==> src/rtl/alarm_unit.sv <==
// alarm_unit: programmable alarm with snooze and ring timeout, fed by the time-of-day counter.
module alarm_unit #(
    parameter int RING_SEC   = 60,
    parameter int SNOOZE_MIN = 5
) (
    input  logic       clk_i,
    input  logic       rst_i,
    input  logic [4:0] hour_i,
    input  logic [5:0] min_i,
    input  logic [5:0] sec_i,
    input  logic [9:0] msec_i,
    input  logic       arm_i,
    input  logic       set_i,
    input  logic [4:0] alarm_hour_i,
    input  logic [5:0] alarm_min_i,
    input  logic       stop_i,
    input  logic       snooze_i,
    output logic       ring_o,
    output logic [1:0] state_o,
    output logic [4:0] target_hour_o,
    output logic [5:0] target_min_o
);
    localparam logic [1:0] IDLE    = 2'd0;
    localparam logic [1:0] RINGING = 2'd1;
    localparam logic [1:0] SNOOZE  = 2'd2;
    logic [1:0] state, nxt_state;
    logic [4:0] base_h, tgt_h, nxt_base_h, nxt_tgt_h, snz_h;
    logic [5:0] base_m, tgt_m, nxt_base_m, nxt_tgt_m, snz_m, sec_q;
    logic [7:0] ring_cnt, nxt_cnt;
    logic [6:0] snz_sum;
    logic       match, match_q, trigger, tick, load_ok, timeout, wrap;
    assign match   = hour_i == tgt_h && min_i == tgt_m && sec_i == 6'd0 && msec_i == 10'd0;
    assign trigger = match && !match_q && arm_i;
    assign tick    = sec_i != sec_q;
    assign load_ok = set_i && alarm_hour_i <= 5'd23 && alarm_min_i <= 6'd59;
    assign timeout = tick && ring_cnt == 8'(RING_SEC - 1);
    // snooze add: 7-bit minute sum, one conditional subtract, hour wraps at 24
    assign snz_sum = {1'b0, tgt_m} + 7'(SNOOZE_MIN);
    assign wrap    = snz_sum >= 7'd60;
    assign snz_m   = 6'(wrap ? snz_sum - 7'd60 : snz_sum);
    assign snz_h   = !wrap ? tgt_h : (tgt_h == 5'd23 ? 5'd0 : tgt_h + 5'd1);
    always_comb begin
        nxt_state  = state;
        nxt_base_h = base_h;
        nxt_base_m = base_m;
        nxt_tgt_h  = tgt_h;
        nxt_tgt_m  = tgt_m;
        nxt_cnt    = ring_cnt;
        if (!arm_i) begin
            nxt_state = IDLE;
            nxt_tgt_h = base_h;
            nxt_tgt_m = base_m;
        end else if (load_ok) begin
            nxt_state  = IDLE;
            nxt_base_h = alarm_hour_i;
            nxt_base_m = alarm_min_i;
            nxt_tgt_h  = alarm_hour_i;
            nxt_tgt_m  = alarm_min_i;
        end else if (stop_i && state != IDLE) begin
            nxt_state = IDLE;
            nxt_tgt_h = base_h;
            nxt_tgt_m = base_m;
        end else if (snooze_i && state == RINGING) begin
            nxt_state = SNOOZE;
            nxt_tgt_h = snz_h;
            nxt_tgt_m = snz_m;
        end else if (state == RINGING && timeout) begin
            nxt_state = IDLE;
            nxt_tgt_h = base_h;
            nxt_tgt_m = base_m;
        end else if (state == RINGING && tick) begin
            nxt_cnt = ring_cnt + 8'd1;
        end else if (state != RINGING && trigger) begin
            nxt_state = RINGING;
            nxt_cnt   = 8'd0;
        end
    end
    // match_q resets high so leaving reset at 00:00:00.000 is not seen as a new match
    always_ff @(posedge clk_i or negedge rst_i) begin
        if (!rst_i) begin
            state    <= IDLE;
            ring_o   <= 1'b0;
            base_h   <= 5'd0;
            base_m   <= 6'd0;
            tgt_h    <= 5'd0;
            tgt_m    <= 6'd0;
            ring_cnt <= 8'd0;
            sec_q    <= 6'd0;
            match_q  <= 1'b1;
        end else begin
            state    <= nxt_state;
            ring_o   <= nxt_state == RINGING;
            base_h   <= nxt_base_h;
            base_m   <= nxt_base_m;
            tgt_h    <= nxt_tgt_h;
            tgt_m    <= nxt_tgt_m;
            ring_cnt <= nxt_cnt;
            sec_q    <= sec_i;
            match_q  <= match;
        end
    end
    assign state_o       = state;
    assign target_hour_o = tgt_h;
    assign target_min_o  = tgt_m;
endmodule

==> config.mk <==
export PLATFORM = asap7
export DESIGN_NAME = alarm_unit
export DESIGN_NICKNAME = d
export VERILOG_FILES = /design/src/rtl/alarm_unit.sv
export SDC_FILE = /design/constraint.sdc
export NUM_CORES = 1
export LEC_CHECK = 0
export ABC_AREA = 1
export CAP_MARGIN = 30
export CELL_PAD_IN_SITES_DETAIL_PLACEMENT = 0
export CELL_PAD_IN_SITES_GLOBAL_PLACEMENT = 2
export CORE_MARGIN = 1.5
export CORE_UTILIZATION = 34
export CORNER = BC
export DETAILED_ROUTE_END_ITERATION = 8
export DONT_BUFFER_PORTS = 1
export PLACE_DENSITY = 0.8
export SYNTH_ARGS = -nofsm -noshare
export SYNTH_HDL_FRONTEND = slang
export SYNTH_SLANG_ARGS = --single-unit
==> constraint.sdc <==
# times in ps, capacitances in fF
create_clock -name clk_i -period 600 [get_ports clk_i]
set_input_delay 60 -clock clk_i [delete_from_list [all_inputs] [get_ports clk_i]]
set_output_delay 60 -clock clk_i [all_outputs]
set_load 2 [all_outputs]
==> report_table.html, run 1 <==
<table>
<tr><th>Metric</th><th>Value</th></tr>
<tr><th colspan="2">Cells and area</th></tr>
<tr><td>Final layout net count</td><td>424</td></tr>
<tr><td>Layout cell share with drive strength beyond 1</td><td>16.5%</td></tr>
<tr><td>Number of antenna cells inserted</td><td>0</td></tr>
<tr><td>Layout fillers</td><td>643</td></tr>
<tr><td>Area growth from synthesis to layout</td><td>8.49%</td></tr>
<tr><td>Non-Filler Instances</td><td>465</td></tr>
<tr><td>Design area</td><td>49.0 sq um</td></tr>
<tr><th colspan="2">Synth</th></tr>
<tr><td>Count of unique library cells instantiated by Yosys</td><td>30</td></tr>
<tr><td>Sequential element share of the synthesized area</td><td>33.6%</td></tr>
<tr><td>Synth Register Bits</td><td>40</td></tr>
<tr><td>Simple logic cell fraction of the synthesized area</td><td>27.9%</td></tr>
<tr><td>Most frequent cell after synthesis</td><td>INVx1_ASAP7_75t_R</td></tr>
<tr><td>Fraction of the mapped netlist area in compound gates</td><td>20.1%</td></tr>
<tr><td>Number of warnings issued by yosys</td><td>1</td></tr>
<tr><td>Prevailing post-synth register cell</td><td>DFFASRHQNx1_ASAP7_75t_R</td></tr>
<tr><td>Avg Inst Size Synth</td><td>0.132 sq um</td></tr>
<tr><td>Post-synthesis cell count</td><td>343</td></tr>
<tr><td>Synthesized-area fraction occupied by xor and xnor cells</td><td>9.95%</td></tr>
<tr><td>Ranking of synthesized cells by area</td><td>DFFASRHQNx1_ASAP7_75t_R (34%), NOR2x1_ASAP7_75t_R (8.3%), OAI21x1_ASAP7_75t_R (7.5%)</td></tr>
<tr><td>Share of flip-flops with an asynchronous set or reset after synthesis</td><td>100%</td></tr>
<tr><td>Cell type with the highest aggregate area in the netlist</td><td>DFFASRHQNx1_ASAP7_75t_R</td></tr>
<tr><td>Combinational family with the most area after synthesis</td><td>simple AND/OR/NAND/NOR gates</td></tr>
<tr><td>Area share of the largest cell type after synthesis</td><td>33.6%</td></tr>
<tr><td>Post-synthesis share of cell area spent on full adders, half adders and majority gates</td><td>0%</td></tr>
<tr><td>Netlist area before placement</td><td>45.1 sq um</td></tr>
<tr><td>Top cell types by occurrence after synthesis</td><td>INVx1_ASAP7_75t_R (46), NOR2x1_ASAP7_75t_R (43), DFFASRHQNx1_ASAP7_75t_R (40)</td></tr>
<tr><th colspan="2">STA</th></tr>
<tr><td>Unrepaired setup endpoints after global routing</td><td>no</td></tr>
<tr><td>Max-slew headroom at the worst pin</td><td>62.5%</td></tr>
<tr><td>Achievable clock frequency</td><td>3.63 GHz</td></tr>
<tr><td>Transition time at the pin with the least slew margin</td><td>120 ps</td></tr>
<tr><td>Period Utilization, post-route</td><td>45.9%</td></tr>
<tr><td>Final-layout setup total negative slack</td><td>0 ps</td></tr>
<tr><td>Final worst setup slack</td><td>324 ps</td></tr>
<tr><td>Final setup violation count</td><td>0</td></tr>
<tr><td>Fin. max-slew vios</td><td>0</td></tr>
<tr><td>Final Skew</td><td>2.18 ps</td></tr>
<tr><td>Fin crit period</td><td>276 ps</td></tr>
<tr><td>Final Hold Violating Endpoints</td><td>0</td></tr>
<tr><th colspan="2">Floorplan</th></tr>
<tr><td>Horizontal extent of the die</td><td>14.5 um</td></tr>
<tr><td># IOs</td><td>58</td></tr>
<tr><td>Initial core utilization</td><td>34.6%</td></tr>
<tr><td>Overall die height</td><td>14.5 um</td></tr>
<tr><td>Die area</td><td>211 sq um</td></tr>
<tr><td># rows</td><td>42</td></tr>
<tr><td>Core footprint</td><td>130 sq um</td></tr>
<tr><th colspan="2">Detailed routing</th></tr>
<tr><td>Drt first-iter violations</td><td>30</td></tr>
<tr><td>Final antenna-violating net count</td><td>0</td></tr>
<tr><td>Post-detailed-route DRC marker count</td><td>0</td></tr>
<tr><td>1st-pass router iterations</td><td>4</td></tr>
<tr><td>Number of vias in the routed layout</td><td>2,897</td></tr>
<tr><td>Routed length per instance</td><td>1.98 um</td></tr>
<tr><td>Total routed wirelength</td><td>919 um</td></tr>
<tr><td>Avg Vias per Cell</td><td>6.23</td></tr>
<tr><th colspan="2">Outcome</th></tr>
<tr><td>Outcome</td><td>completed</td></tr>
<tr><th colspan="2">Clocking</th></tr>
<tr><td>Total CTS buffers</td><td>5</td></tr>
<tr><td>Clock tree sinks</td><td>40</td></tr>
<tr><td>Clock insertion delay at the later pin of the skew report</td><td>42 ps</td></tr>
<tr><td>TritonCTS clock tree</td><td>built</td></tr>
<tr><td>Clock-pin slew on the worst setup and hold paths</td><td>17 ps</td></tr>
<tr><td># H-tree levels</td><td>2</td></tr>
<tr><td>Number of buffers between clock root and the deepest sink</td><td>2</td></tr>
<tr><td>Root buffer selected by CTS</td><td>BUFx4_ASAP7_75t_R</td></tr>
<tr><td>Post-cts repair resize count</td><td>0</td></tr>
<tr><th colspan="2">Placed design</th></tr>
<tr><td>Count of port buffers added during placement</td><td>0</td></tr>
<tr><td>Final weighted congestion in routability-driven placement</td><td>0.517</td></tr>
<tr><td>Cell Count Post-Placement</td><td>455</td></tr>
<tr><td>Detailed placement HPWL</td><td>738 um</td></tr>
<tr><td>Post-placement worst setup slack</td><td>320 ps</td></tr>
<tr><td>Post-detailed-placement cell area</td><td>48.0 sq um</td></tr>
<tr><th colspan="2">Power and ir drop</th></tr>
<tr><td>Pwr/cell area</td><td>5370 nW/um^2</td></tr>
<tr><td>Power Internal</td><td>162 uW</td></tr>
<tr><td>Combinational cell fraction of total power</td><td>36.4%</td></tr>
<tr><td>Sw frac</td><td>38.4%</td></tr>
<tr><td>Overall power after layout</td><td>263 uW</td></tr>
<tr><td>Proportion of power drawn by the clock network</td><td>24.5%</td></tr>
<tr><td>P_leak</td><td>24.2 nW</td></tr>
<tr><td>Maximum vdd drop</td><td>1190 uV</td></tr>
<tr><td>Switching power total</td><td>101 uW</td></tr>
<tr><td>Sequential share of power</td><td>39.1%</td></tr>
<tr><th colspan="2">Critical path</th></tr>
<tr><td>Critical Path Source Type</td><td>register</td></tr>
<tr><td>Required time of the worst setup path</td><td>629 ps</td></tr>
<tr><td>Critical path endpoint category</td><td>register</td></tr>
<tr><td>Register-to-register setup slack</td><td>324 ps</td></tr>
<tr><td>Critical Path Fanout Max</td><td>16</td></tr>
<tr><td>Setup CP Type</td><td>register to register</td></tr>
<tr><td>Arrival time at the worst endpoint</td><td>304 ps</td></tr>
<tr><th colspan="2">GRT</th></tr>
<tr><td>Wire length of the first global-routing pass</td><td>1.44 mm</td></tr>
<tr><td>Pin count of the biggest net entering global routing</td><td>36</td></tr>
<tr><td>Total global routing track utilization</td><td>5.42%</td></tr>
<tr><td>Total gr overflow</td><td>0</td></tr>
<tr><td>Number of global-route vias before repair</td><td>2,803</td></tr>
<tr><th colspan="2">Flow run</th></tr>
<tr><td>Max-cap check violation count</td><td>0</td></tr>
<tr><th colspan="2">Min path</th></tr>
<tr><td>Worst min-delay path category</td><td>primary input to register</td></tr>
</table>
cell families (layout without fill, tap and decap cells):
logic type | count (synthesis) | in the layout
AND/OR/NAND/NOR | 127 | 127
AO/OA/AOI/OAI | 84 | 84
buffers and inverters | 63 | 62
flip-flops | 40 | 40
XOR/XNOR | 28 | 28
other | 1 | 40
final timing paths:
path	startpoint	end	cells after the start
max	state_o[1]	target_hour_o[1]	10
max in group asynchronous	rst_i	ring_cnt[6]	1
min	sec_i[5]	sec_q[5]	0
min in group asynchronous	rst_i	base_m[4]	1
max reg2reg	state_o[1]	target_hour_o[1]	10
min reg2reg	target_hour_o[2]	target_hour_o[2]	1
cell type report:
cell class	count	area, sq um	area share, %
Clock buffer	8	0.831	1.70
Sequential cell	40	15.2	31.0
Timing Repair Buffer	2	0.146	0.298
Inverter	52	2.48	5.06
Multi-Input combinational cell	239	26.2	53.4
Tap cell	84	2.45	5.00
Tie cell	40	1.75	3.57
power groups by stage:
stage | Clock [mW] | Sequential (mW) | Combinational, mW
floorplan | 0 | 0.0990 | 0.0965
global placement | 0 | 0.105 | 0.0935
detailed placement | 0 | 0.105 | 0.0938
CTS | 0.0660 | 0.103 | 0.0965
global route | 0.0691 | 0.104 | 0.101
finish | 0.0643 | 0.103 | 0.0956
cells in the final DEF (no fill, tap or decap):
cell	n
TIEHIx1_ASAP7_75t_R	40
NOR2x2_ASAP7_75t_R	1
AOI211x1_ASAP7_75t_R	2
XOR2x2_ASAP7_75t_R	18
BUFx2_ASAP7_75t_R	4
DFFASRHQNx1_ASAP7_75t_R	40
NAND3x1_ASAP7_75t_R	12
NAND2x1_ASAP7_75t_R	26
NOR3x1_ASAP7_75t_R	1
BUFx8_ASAP7_75t_R	1
AOI22x1_ASAP7_75t_R	2
AOI21x1_ASAP7_75t_R	16
OR5x1_ASAP7_75t_R	2
INVx3_ASAP7_75t_R	2
INVx2_ASAP7_75t_R	3
AND3x1_ASAP7_75t_R	26
OAI21x1_ASAP7_75t_R	29
AND2x2_ASAP7_75t_R	5
INVx8_ASAP7_75t_R	1
XNOR2x2_ASAP7_75t_R	10
OA21x2_ASAP7_75t_R	7
OR4x1_ASAP7_75t_R	1
NAND2x2_ASAP7_75t_R	6
INVx1_ASAP7_75t_R	46
AO21x1_ASAP7_75t_R	28
NOR2x1_ASAP7_75t_R	43
AND4x1_ASAP7_75t_R	3
BUFx4_ASAP7_75t_R	5
AND5x1_ASAP7_75t_R	1
flip-flops by register name, indices dropped and copies added (netlist names):
signal / count
ring_cnt: 8
base_m: 6
sec_q: 6
target_min_o: 6
base_h: 5
target_hour_o: 5
state_o: 2
match_q: 1
ring_o: 1
through the flow:
step | hold WS (ps) | utilization (%)
floorplan | 34.2 | -
global placement | 44.1 | 36.8
detailed placement | 44.1 | 36.8
CTS | 2.67 | 37.5
global route | 1.41 | 37.5
finish | 4.13 | 37.5
worst max-delay path, cell delays in order (launching register included):
cell and delay, ps:
DFFASRHQNx1_ASAP7_75t_R 49, INVx3_ASAP7_75t_R 13, NOR2x1_ASAP7_75t_R 19, INVx3_ASAP7_75t_R 9
AOI21x1_ASAP7_75t_R 23, AOI21x1_ASAP7_75t_R 22, NAND2x2_ASAP7_75t_R 42, INVx8_ASAP7_75t_R 21
NOR2x2_ASAP7_75t_R 30, NAND2x1_ASAP7_75t_R 13, OAI21x1_ASAP7_75t_R 7
what timing repair did:
action                    CTS  global route
hold endpoints to repair   35             0
hold buffers                2             0
setup buffers               0             0
metal layers:
layer / share of wire [%] / wire, um / track usage, %
M7: 0 / 0 / 0
M3: 45 / 413 / 9.86
M6: 0 / 0 / 0
M4: 9.7 / 89 / 2.79
M5: 7.1 / 65 / 2.64
M2: 38 / 350 / 11.5
No activity file was read; power rests on OpenSTA's default activity.
==> run 2, diff against run 1 <==
==> constraint.sdc (replaced) <==
# times in ps, capacitances in fF
create_clock -name clk_i -period 275 [get_ports clk_i]
set_input_delay 27.5 -clock clk_i [delete_from_list [all_inputs] [get_ports clk_i]]
set_output_delay 27.5 -clock clk_i [all_outputs]
set_load 2 [all_outputs]
==> run 2 against run 1 <==
Die area did not move; final cell count rose by 8.0%; routed wire length up 1.4%; critical path depth stayed put; via count up 6.9%; sequential share of layout area fell by 1.7 points; non-clock buffer count is 38 higher; sequential power rose by 110%; fmax grew 14%; critical endpoint is now target_hour_o[4]; largest power group unchanged; highest routed layer unchanged.
==> report_table.html, run 2 (synthesis results as in run 1) <==
<table>
<tr><th>Metric</th><th>Value</th></tr>
<tr><th colspan="2">Detailed routing</th></tr>
<tr><td>Final antenna-violating net count</td><td>0</td></tr>
<tr><td>M2 WL</td><td>362 um</td></tr>
<tr><td>Avg Vias per Cell</td><td>6.17</td></tr>
<tr><td>M3 layer wire length in the routed design</td><td>422 um</td></tr>
<tr><td>Post-detailed-route DRC marker count</td><td>0</td></tr>
<tr><td>1st-pass router iterations</td><td>3</td></tr>
<tr><td>Routed length per instance</td><td>1.86 um</td></tr>
<tr><td>Number of vias in the routed layout</td><td>3,097</td></tr>
<tr><td>Drt first-iter violations</td><td>41</td></tr>
<tr><td>Total routed wirelength</td><td>932 um</td></tr>
<tr><td>Routed length on M4</td><td>81 um</td></tr>
<tr><th colspan="2">Floorplan</th></tr>
<tr><td># rows</td><td>42</td></tr>
<tr><td>Horizontal extent of the die</td><td>14.5 um</td></tr>
<tr><td>Die area</td><td>211 sq um</td></tr>
<tr><td>Core footprint</td><td>130 sq um</td></tr>
<tr><td>Initial core utilization</td><td>34.6%</td></tr>
<tr><td>Overall die height</td><td>14.5 um</td></tr>
<tr><td># IOs</td><td>58</td></tr>
<tr><th colspan="2">Power and ir drop</th></tr>
<tr><td>Sequential share of power</td><td>37.5%</td></tr>
<tr><td>Switching power total</td><td>221 uW</td></tr>
<tr><td>P_leak</td><td>26.1 nW</td></tr>
<tr><td>Sw frac</td><td>37.4%</td></tr>
<tr><td>Combinational cell fraction of total power</td><td>37.5%</td></tr>
<tr><td>Pwr/cell area</td><td>11,400 nW/um^2</td></tr>
<tr><td>Maximum vdd drop</td><td>2880 uV</td></tr>
<tr><td>Power Internal</td><td>369 uW</td></tr>
<tr><td>Proportion of power drawn by the clock network</td><td>25.0%</td></tr>
<tr><th colspan="2">Clocking</th></tr>
<tr><td>Number of buffers between clock root and the deepest sink</td><td>2</td></tr>
<tr><td># H-tree levels</td><td>2</td></tr>
<tr><td>Clock tree sinks</td><td>40</td></tr>
<tr><td>Clock-pin slew on the worst setup and hold paths</td><td>19 ps</td></tr>
<tr><td>Post-CTS Setup Bufs</td><td>0</td></tr>
<tr><td>Root buffer selected by CTS</td><td>BUFx4_ASAP7_75t_R</td></tr>
<tr><td>Total CTS buffers</td><td>5</td></tr>
<tr><td>Clock insertion delay at the later pin of the skew report</td><td>43 ps</td></tr>
<tr><td>TritonCTS clock tree</td><td>built</td></tr>
<tr><th colspan="2">Critical path</th></tr>
<tr><td>Critical path endpoint category</td><td>register</td></tr>
<tr><td>Required time of the worst setup path</td><td>313 ps</td></tr>
<tr><td>Delay of the slowest cell on the worst path</td><td>67 ps</td></tr>
<tr><td>Critical Path Fanout Max</td><td>10</td></tr>
<tr><td>Top Family by Delay on Critical Path</td><td>simple AND/OR/NAND/NOR gates</td></tr>
<tr><td>Critical Path Source Type</td><td>register</td></tr>
<tr><td>Critical path buffers and inverters</td><td>1</td></tr>
<tr><td>Setup CP Type</td><td>register to register</td></tr>
<tr><td>Slowest library cell on the worst path</td><td>DFFASRHQNx1_ASAP7_75t_R</td></tr>
<tr><td>Cell breakdown of the critical path</td><td>OAI21x1, NAND2x1, XOR2x2, NOR2x1, AOI21x1, INVx1, NOR2x1, NOR2x2, NAND2x1, OAI21x1</td></tr>
<tr><td>Arrival time at the worst endpoint</td><td>280 ps</td></tr>
<tr><th colspan="2">STA</th></tr>
<tr><td>Final Hold Violating Endpoints</td><td>0</td></tr>
<tr><td>Max-slew headroom at the worst pin</td><td>53.6%</td></tr>
<tr><td>Period Utilization, post-route</td><td>88.0%</td></tr>
<tr><td>Final Skew</td><td>4.00 ps</td></tr>
<tr><td>Final-layout setup total negative slack</td><td>0 ps</td></tr>
<tr><td>Fin crit period</td><td>242 ps</td></tr>
<tr><td>Final worst setup slack</td><td>32.9 ps</td></tr>
<tr><td>Achievable clock frequency</td><td>4.13 GHz</td></tr>
<tr><td>Final setup violation count</td><td>0</td></tr>
<tr><td>Transition time at the pin with the least slew margin</td><td>148 ps</td></tr>
<tr><td>Unrepaired setup endpoints after global routing</td><td>no</td></tr>
<tr><td>Fin. max-slew vios</td><td>0</td></tr>
<tr><th colspan="2">Cells and area</th></tr>
<tr><td>Number of antenna cells inserted</td><td>0</td></tr>
<tr><td>Area growth from synthesis to layout</td><td>14.8%</td></tr>
<tr><td>Layout fillers</td><td>667</td></tr>
<tr><td>Most common cell after layout, fill and taps aside</td><td>INVx1_ASAP7_75t_R</td></tr>
<tr><td>Layout cell share with drive strength beyond 1</td><td>23.9%</td></tr>
<tr><td>Register with the most flip-flops</td><td>ring_cnt</td></tr>
<tr><td>Flip-flop count of the largest register after layout</td><td>8</td></tr>
<tr><td>Commonest cells after routing, fill and taps aside</td><td>INVx1_ASAP7_75t_R (46), NOR2x1_ASAP7_75t_R (43), DFFASRHQNx1_ASAP7_75t_R (40), TIEHIx1_ASAP7_75t_R (40), BUFx2_ASAP7_75t_R (37)</td></tr>
<tr><td>Final layout net count</td><td>462</td></tr>
<tr><th colspan="2">GRT</th></tr>
<tr><td>M4 usage</td><td>2.28%</td></tr>
<tr><td>Global routing M3 resource utilization</td><td>10.1%</td></tr>
<tr><td>M2 track demand over resource in global routing</td><td>12.3%</td></tr>
<tr><td>Number of global-route vias before repair</td><td>2,873</td></tr>
<tr><td>Wire length of the first global-routing pass</td><td>1.48 mm</td></tr>
<tr><td>Total gr overflow</td><td>0</td></tr>
<tr><td>Pin count of the biggest net entering global routing</td><td>41</td></tr>
<tr><td>Total global routing track utilization</td><td>5.52%</td></tr>
<tr><td>Global-route layer with the greatest usage</td><td>M2</td></tr>
<tr><th colspan="2">Flow run</th></tr>
<tr><td>Max-cap check violation count</td><td>0</td></tr>
<tr><th colspan="2">Placed design</th></tr>
<tr><td>Count of port buffers added during placement</td><td>0</td></tr>
<tr><td>Detailed placement HPWL</td><td>738 um</td></tr>
<tr><td>Final weighted congestion in routability-driven placement</td><td>0.516</td></tr>
<tr><td>Post-placement worst setup slack</td><td>38.0 ps</td></tr>
<tr><th colspan="2">Outcome</th></tr>
<tr><td>Outcome</td><td>completed</td></tr>
<tr><th colspan="2">Min path</th></tr>
<tr><td>Worst min-delay path category</td><td>primary input to register</td></tr>
</table>
-- run 2: cell count changes in the layout (fill, tap and decap cells not counted) --
cell,delta
BUFx3_ASAP7_75t_R,+3
BUFx8_ASAP7_75t_R,+1
BUFx2_ASAP7_75t_R,+33
-- run 2: repair_timing --
| action | CTS | global route |
|---|---|---|
| hold endpoints to repair | 55 | 0 |
| endpoints found under the setup margin | 0 | 0 |
| hold buffers | 37 | 0 |
| gates resized for setup | 0 | 0 |
-- run 2: metal layers --
layer / part of all wire, % / up-vias
M1: - / 1217
M2: 39 / 1669
M3: 45 / 161
M4: 8.7 / 50
M5: 7.0 / 0
M6: 0 / 0
M7: 0 / -
-- run 2: final cells by class --
| type | count | area, sq um | share of cell area, % |
|---|---|---|---|
| multi-input cells | 239 | 26.2 | 50.5 |
| flip-flops and latches | 40 | 15.2 | 29.3 |
| repair buffers | 40 | 2.96 | 5.71 |
| inverters | 52 | 2.48 | 4.78 |
| well taps | 84 | 2.45 | 4.73 |
| tie cells | 40 | 1.75 | 3.38 |
| clock buffers | 7 | 0.860 | 1.66 |
-- run 2: path summary, 6_finish.rpt --
check / startpoint / end / slack [ps] / cells after the start
setup / recovery: target_min_o[0] / target_hour_o[4] / 33 / 10
hold / removal: sec_i[0] / match_q / 3 / 3
setup reg to reg: target_min_o[0] / target_hour_o[4] / 33 / 10
hold reg to reg: target_hour_o[2] / target_hour_o[2] / 44 / 1
max in group asynchronous: rst_i / match_q / 218 / 1
min in group asynchronous: rst_i / sec_q[2] / 4 / 1
-- run 2: worst register-to-register path: stages, from the launching register on --
cell,delay [ps]
DFFASRHQNx1_ASAP7_75t_R,67
OAI21x1_ASAP7_75t_R,31
NAND2x1_ASAP7_75t_R,11
XOR2x2_ASAP7_75t_R,29
NOR2x1_ASAP7_75t_R,12
AOI21x1_ASAP7_75t_R,16
INVx1_ASAP7_75t_R,10
NOR2x1_ASAP7_75t_R,12
NOR2x2_ASAP7_75t_R,22
NAND2x1_ASAP7_75t_R,18
OAI21x1_ASAP7_75t_R,9
-- run 2: stage by stage --
step                power (mW)  utilization [%]  area, sq um  instances  hold slack, ps
floorplan                0.427                -         46.8        382            1.71
global placement         0.433             37.0         48.3        458            11.8
detailed placement       0.434             37.0         48.3        458            11.8
CTS                      0.594             39.7         51.8        502            1.86
global route             0.613             39.7         51.8        502            1.01
finish                   0.590             39.7         51.8        502            3.44
-- run 2: power by group through the flow --
stage                     registers [mW]  clock network (mW)  logic [mW]
after floorplan                    0.216                   0       0.210
after global placement             0.226                   0       0.207
after detailed placement           0.226                   0       0.207
after CTS                          0.222               0.149       0.223
after global routing               0.224               0.156       0.233
final                              0.221               0.147       0.221
==> run 3, diff against run 2 <==
--- a/config.mk
+++ b/config.mk
@@ -5,7 +5,6 @@
 export SDC_FILE = /design/constraint.sdc
 export NUM_CORES = 1
 export LEC_CHECK = 0
-export ABC_AREA = 1
 export CAP_MARGIN = 30
 export CELL_PAD_IN_SITES_DETAIL_PLACEMENT = 0
 export CELL_PAD_IN_SITES_GLOBAL_PLACEMENT = 2
@@ -14,7 +13,7 @@
 export CORNER = BC
 export DETAILED_ROUTE_END_ITERATION = 8
 export DONT_BUFFER_PORTS = 1
-export PLACE_DENSITY = 0.8
+export PLACE_DENSITY = 0.79
 export SYNTH_ARGS = -nofsm -noshare
 export SYNTH_HDL_FRONTEND = slang
 export SYNTH_SLANG_ARGS = --single-unit
==> run 3 against run 2 <==
Cell area down 8.5%; largest cell class unchanged; final cell count shrank 12%; largest power group unchanged; sequential power about the same.
==> report_table.html, run 3 <==
<table>
<tr><th>Metric</th><th>Value</th></tr>
<tr><th colspan="2">STA</th></tr>
<tr><td>Unrepaired setup endpoints after global routing</td><td>no</td></tr>
<tr><td>Final-layout setup total negative slack</td><td>0 ps</td></tr>
<tr><td>Transition time at the pin with the least slew margin</td><td>146 ps</td></tr>
<tr><td>Fin crit period</td><td>249 ps</td></tr>
<tr><td>Period Utilization, post-route</td><td>90.7%</td></tr>
<tr><td>Fin. max-slew vios</td><td>0</td></tr>
<tr><td>Final Hold Violating Endpoints</td><td>0</td></tr>
<tr><td>Max-slew headroom at the worst pin</td><td>54.5%</td></tr>
<tr><td>Final setup violation count</td><td>0</td></tr>
<tr><td>Final Skew</td><td>2.28 ps</td></tr>
<tr><td>Achievable clock frequency</td><td>4.01 GHz</td></tr>
<tr><th colspan="2">Synth</th></tr>
<tr><td>Synth Register Bits</td><td>40</td></tr>
<tr><td>Most frequent cell after synthesis</td><td>DFFASRHQNx1_ASAP7_75t_R</td></tr>
<tr><td>Netlist area before placement</td><td>40.5 sq um</td></tr>
<tr><td>Prevailing post-synth register cell</td><td>DFFASRHQNx1_ASAP7_75t_R</td></tr>
<tr><td>Fraction of the mapped netlist area in compound gates</td><td>25.3%</td></tr>
<tr><td>Number of warnings issued by yosys</td><td>1</td></tr>
<tr><td>Ranking of synthesized cells by area</td><td>DFFASRHQNx1_ASAP7_75t_R (37%), AO21x1_ASAP7_75t_R (6.1%), XOR2x2_ASAP7_75t_R (4.0%)</td></tr>
<tr><td>Top cell types by occurrence after synthesis</td><td>DFFASRHQNx1_ASAP7_75t_R (40), INVx1_ASAP7_75t_R (34), AO21x1_ASAP7_75t_R (28)</td></tr>
<tr><td>Avg Inst Size Synth</td><td>0.141 sq um</td></tr>
<tr><td>Cell type with the highest aggregate area in the netlist</td><td>DFFASRHQNx1_ASAP7_75t_R</td></tr>
<tr><td>Combinational family with the most area after synthesis</td><td>compound AO/OA/AOI/OAI gates</td></tr>
<tr><td>Area share of the largest cell type after synthesis</td><td>37.5%</td></tr>
<tr><td>Post-synthesis cell count</td><td>287</td></tr>
<tr><td>Post-synthesis share of cell area spent on full adders, half adders and majority gates</td><td>0%</td></tr>
<tr><td>Share of flip-flops with an asynchronous set or reset after synthesis</td><td>100%</td></tr>
<tr><td>Count of unique library cells instantiated by Yosys</td><td>41</td></tr>
<tr><td>Synthesized-area fraction occupied by xor and xnor cells</td><td>7.57%</td></tr>
<tr><td>Sequential element share of the synthesized area</td><td>37.5%</td></tr>
<tr><td>Simple logic cell fraction of the synthesized area</td><td>22.7%</td></tr>
<tr><th colspan="2">Cells and area</th></tr>
<tr><td>Final layout net count</td><td>407</td></tr>
<tr><td>Design area</td><td>47.4 sq um</td></tr>
<tr><td>Commonest cells after routing, fill and taps aside</td><td>DFFASRHQNx1_ASAP7_75t_R (40), TIEHIx1_ASAP7_75t_R (40), BUFx2_ASAP7_75t_R (38)</td></tr>
<tr><td>Number of antenna cells inserted</td><td>0</td></tr>
<tr><td>Register with the most flip-flops</td><td>ring_cnt</td></tr>
<tr><td>Flip-flop count of the largest register after layout</td><td>8</td></tr>
<tr><td>Area growth from synthesis to layout</td><td>17.2%</td></tr>
<tr><td>Layout cell share with drive strength beyond 1</td><td>33.2%</td></tr>
<tr><th colspan="2">GRT</th></tr>
<tr><td>Number of global-route vias before repair</td><td>2,909</td></tr>
<tr><td>Total global routing track utilization</td><td>6.13%</td></tr>
<tr><td>Total gr overflow</td><td>0</td></tr>
<tr><td>Wire length of the first global-routing pass</td><td>1.51 mm</td></tr>
<tr><td>Pin count of the biggest net entering global routing</td><td>41</td></tr>
<tr><th colspan="2">Clocking</th></tr>
<tr><td>TritonCTS clock tree</td><td>built</td></tr>
<tr><td>Number of buffers between clock root and the deepest sink</td><td>2</td></tr>
<tr><td>Clock-pin slew on the worst setup and hold paths</td><td>19 ps</td></tr>
<tr><td>Root buffer selected by CTS</td><td>BUFx4_ASAP7_75t_R</td></tr>
<tr><td>Total CTS buffers</td><td>5</td></tr>
<tr><td>Clock insertion delay at the later pin of the skew report</td><td>43 ps</td></tr>
<tr><td>Clock tree sinks</td><td>40</td></tr>
<tr><td>Post-cts repair resize count</td><td>0</td></tr>
<tr><td># H-tree levels</td><td>2</td></tr>
<tr><th colspan="2">Detailed routing</th></tr>
<tr><td>Final antenna-violating net count</td><td>0</td></tr>
<tr><td>Routed length per instance</td><td>2.23 um</td></tr>
<tr><td>M2 WL</td><td>366 um</td></tr>
<tr><td>Drt first-iter violations</td><td>81</td></tr>
<tr><td>Routed length on M4</td><td>98 um</td></tr>
<tr><td>Total routed wirelength</td><td>985 um</td></tr>
<tr><td>M3 layer wire length in the routed design</td><td>465 um</td></tr>
<tr><td>Post-detailed-route DRC marker count</td><td>0</td></tr>
<tr><td>1st-pass router iterations</td><td>4</td></tr>
<tr><td>Avg Vias per Cell</td><td>6.95</td></tr>
<tr><td>Number of vias in the routed layout</td><td>3,070</td></tr>
<tr><th colspan="2">Critical path</th></tr>
<tr><td>Required time of the worst setup path</td><td>305 ps</td></tr>
<tr><td>Cell breakdown of the critical path</td><td>OR3x1, OR5x1, AO221x2, AO32x1, NAND2x1, OA21x2</td></tr>
<tr><td>Critical path endpoint category</td><td>register</td></tr>
<tr><td>Register-to-register setup slack</td><td>26 ps</td></tr>
<tr><td>Delay of the slowest cell on the worst path</td><td>52 ps</td></tr>
<tr><td>Critical Path Source Type</td><td>register</td></tr>
<tr><td>Arrival time at the worst endpoint</td><td>280 ps</td></tr>
<tr><td>Critical Path Fanout Max</td><td>12</td></tr>
<tr><td>Setup CP Type</td><td>register to register</td></tr>
<tr><td>Slowest library cell on the worst path</td><td>DFFASRHQNx1_ASAP7_75t_R</td></tr>
<tr><th colspan="2">Power and ir drop</th></tr>
<tr><td>Pwr/cell area</td><td>12,100 nW/um^2</td></tr>
<tr><td>P_leak</td><td>24.0 nW</td></tr>
<tr><td>Maximum vdd drop</td><td>4220 uV</td></tr>
<tr><th colspan="2">Floorplan</th></tr>
<tr><td>Overall die height</td><td>13.9 um</td></tr>
<tr><td>Core footprint</td><td>114 sq um</td></tr>
<tr><td># rows</td><td>39</td></tr>
<tr><td>Die area</td><td>193 sq um</td></tr>
<tr><td># IOs</td><td>58</td></tr>
<tr><td>Initial core utilization</td><td>35.4%</td></tr>
<tr><td>Horizontal extent of the die</td><td>13.9 um</td></tr>
<tr><th colspan="2">Placed design</th></tr>
<tr><td>Count of port buffers added during placement</td><td>0</td></tr>
<tr><td>Final weighted congestion in routability-driven placement</td><td>0.522</td></tr>
<tr><td>Post-detailed-placement cell area</td><td>43.9 sq um</td></tr>
<tr><td>Detailed placement HPWL</td><td>722 um</td></tr>
<tr><th colspan="2">Flow run</th></tr>
<tr><td>Max-cap check violation count</td><td>0</td></tr>
<tr><th colspan="2">Min path</th></tr>
<tr><td>Worst min-delay path category</td><td>primary input to asynchronous set/reset pin</td></tr>
<tr><th colspan="2">Outcome</th></tr>
<tr><td>Outcome</td><td>completed</td></tr>
</table>
-- run 3: changes by cell type in the layout (fill, tap and decap cells not counted), moves of 6 or more --
cell / previous run / this run
NAND3x1_ASAP7_75t_R: 12 / 2
XOR2x2_ASAP7_75t_R: 18 / 10
AND3x1_ASAP7_75t_R: 26 / 14
INVx1_ASAP7_75t_R: 46 / 34
NOR2x1_ASAP7_75t_R: 43 / 4
OR3x1_ASAP7_75t_R: 0 / 11
OA211x2_ASAP7_75t_R: 0 / 10
OAI21x1_ASAP7_75t_R: 29 / 4
AO221x1_ASAP7_75t_R: 0 / 6
NAND2x1_ASAP7_75t_R: 26 / 17
AOI21x1_ASAP7_75t_R: 16 / 6
-- run 3: path summary, 6_finish.rpt --
check                             from          endpoint  cells past startpoint
max                        ring_cnt[4]  target_hour_o[3]                      6
min                              rst_i         base_h[3]                      1
max reg2reg                ring_cnt[4]  target_hour_o[3]                      6
min reg2reg                  base_m[5]         base_m[5]                      1
max in group asynchronous        rst_i           match_q                      1
min in group clk_i               arm_i         base_m[2]                      2
-- run 3: cell type report --
class	instances	area (sq um)
inverter	34	1.49
tap	78	2.27
multi-input combinational	197	22.5
sequential	40	15.2
fill	579	66.9
tie	40	1.75
clock inverter	1	0.0875
clock buffer	7	0.758
timing repair buffer	45	3.40
-- run 3: metal layers --
layer | track usage (%) | up-vias | share of wire, %
M1 | - | 1143 | -
M2 | 13.3 | 1682 | 37
M3 | 11.7 | 193 | 47
M4 | 2.80 | 50 | 9.9
M5 | 2.36 | 2 | 5.5
M6 | 0 | 0 | 0
M7 | 0 | - | 0
-- run 3: cells by family after synthesis --
family,after synthesis
buffers and inverters,49
other,1
AO/OA/AOI/OAI,86
flip-flops,40
AND/OR/NAND/NOR,92
XOR/XNOR,19
-- run 3: worst max-delay path, delay by kind of cell, from the launching register on --
kind / cells / cell delay (ps)
simple gates: 3 / 74
flops: 1 / 52
compound gates: 3 / 107
-- run 3: power breakdown --
group / total (mW) / switching [mW] / internal, mW
Sequential: 0.221 / 0.0250 / 0.196
Clock: 0.143 / 0.0763 / 0.0668
Combinational: 0.209 / 0.0956 / 0.113
Total: 0.573 / 0.197 / 0.376
-- run 3: per-stage QoR --
| step | utilization, % | total power [mW] | hold slack, ps | worst slack, ps | cells |
|---|---|---|---|---|---|
| 2_1_floorplan | - | 0.397 | 1.71 | 47.3 | 326 |
| 3_3_place_gp | 38.4 | 0.415 | 11.8 | 32.8 | 397 |
| 3_5_place_dp | 38.4 | 0.415 | 12.0 | 30.8 | 397 |
| 4_1_cts | 41.5 | 0.576 | 0.539 | 28.4 | 442 |
| 5_1_grt | 41.5 | 0.592 | 0.0857 | 20.6 | 442 |
| 6_report | 41.5 | 0.573 | 0.292 | 25.7 | 442 |
-- run 3: timing repair --
item,in CTS,in global routing
setup buffers,0,0
hold endpoints to repair,61,0
hold buffers,37,0
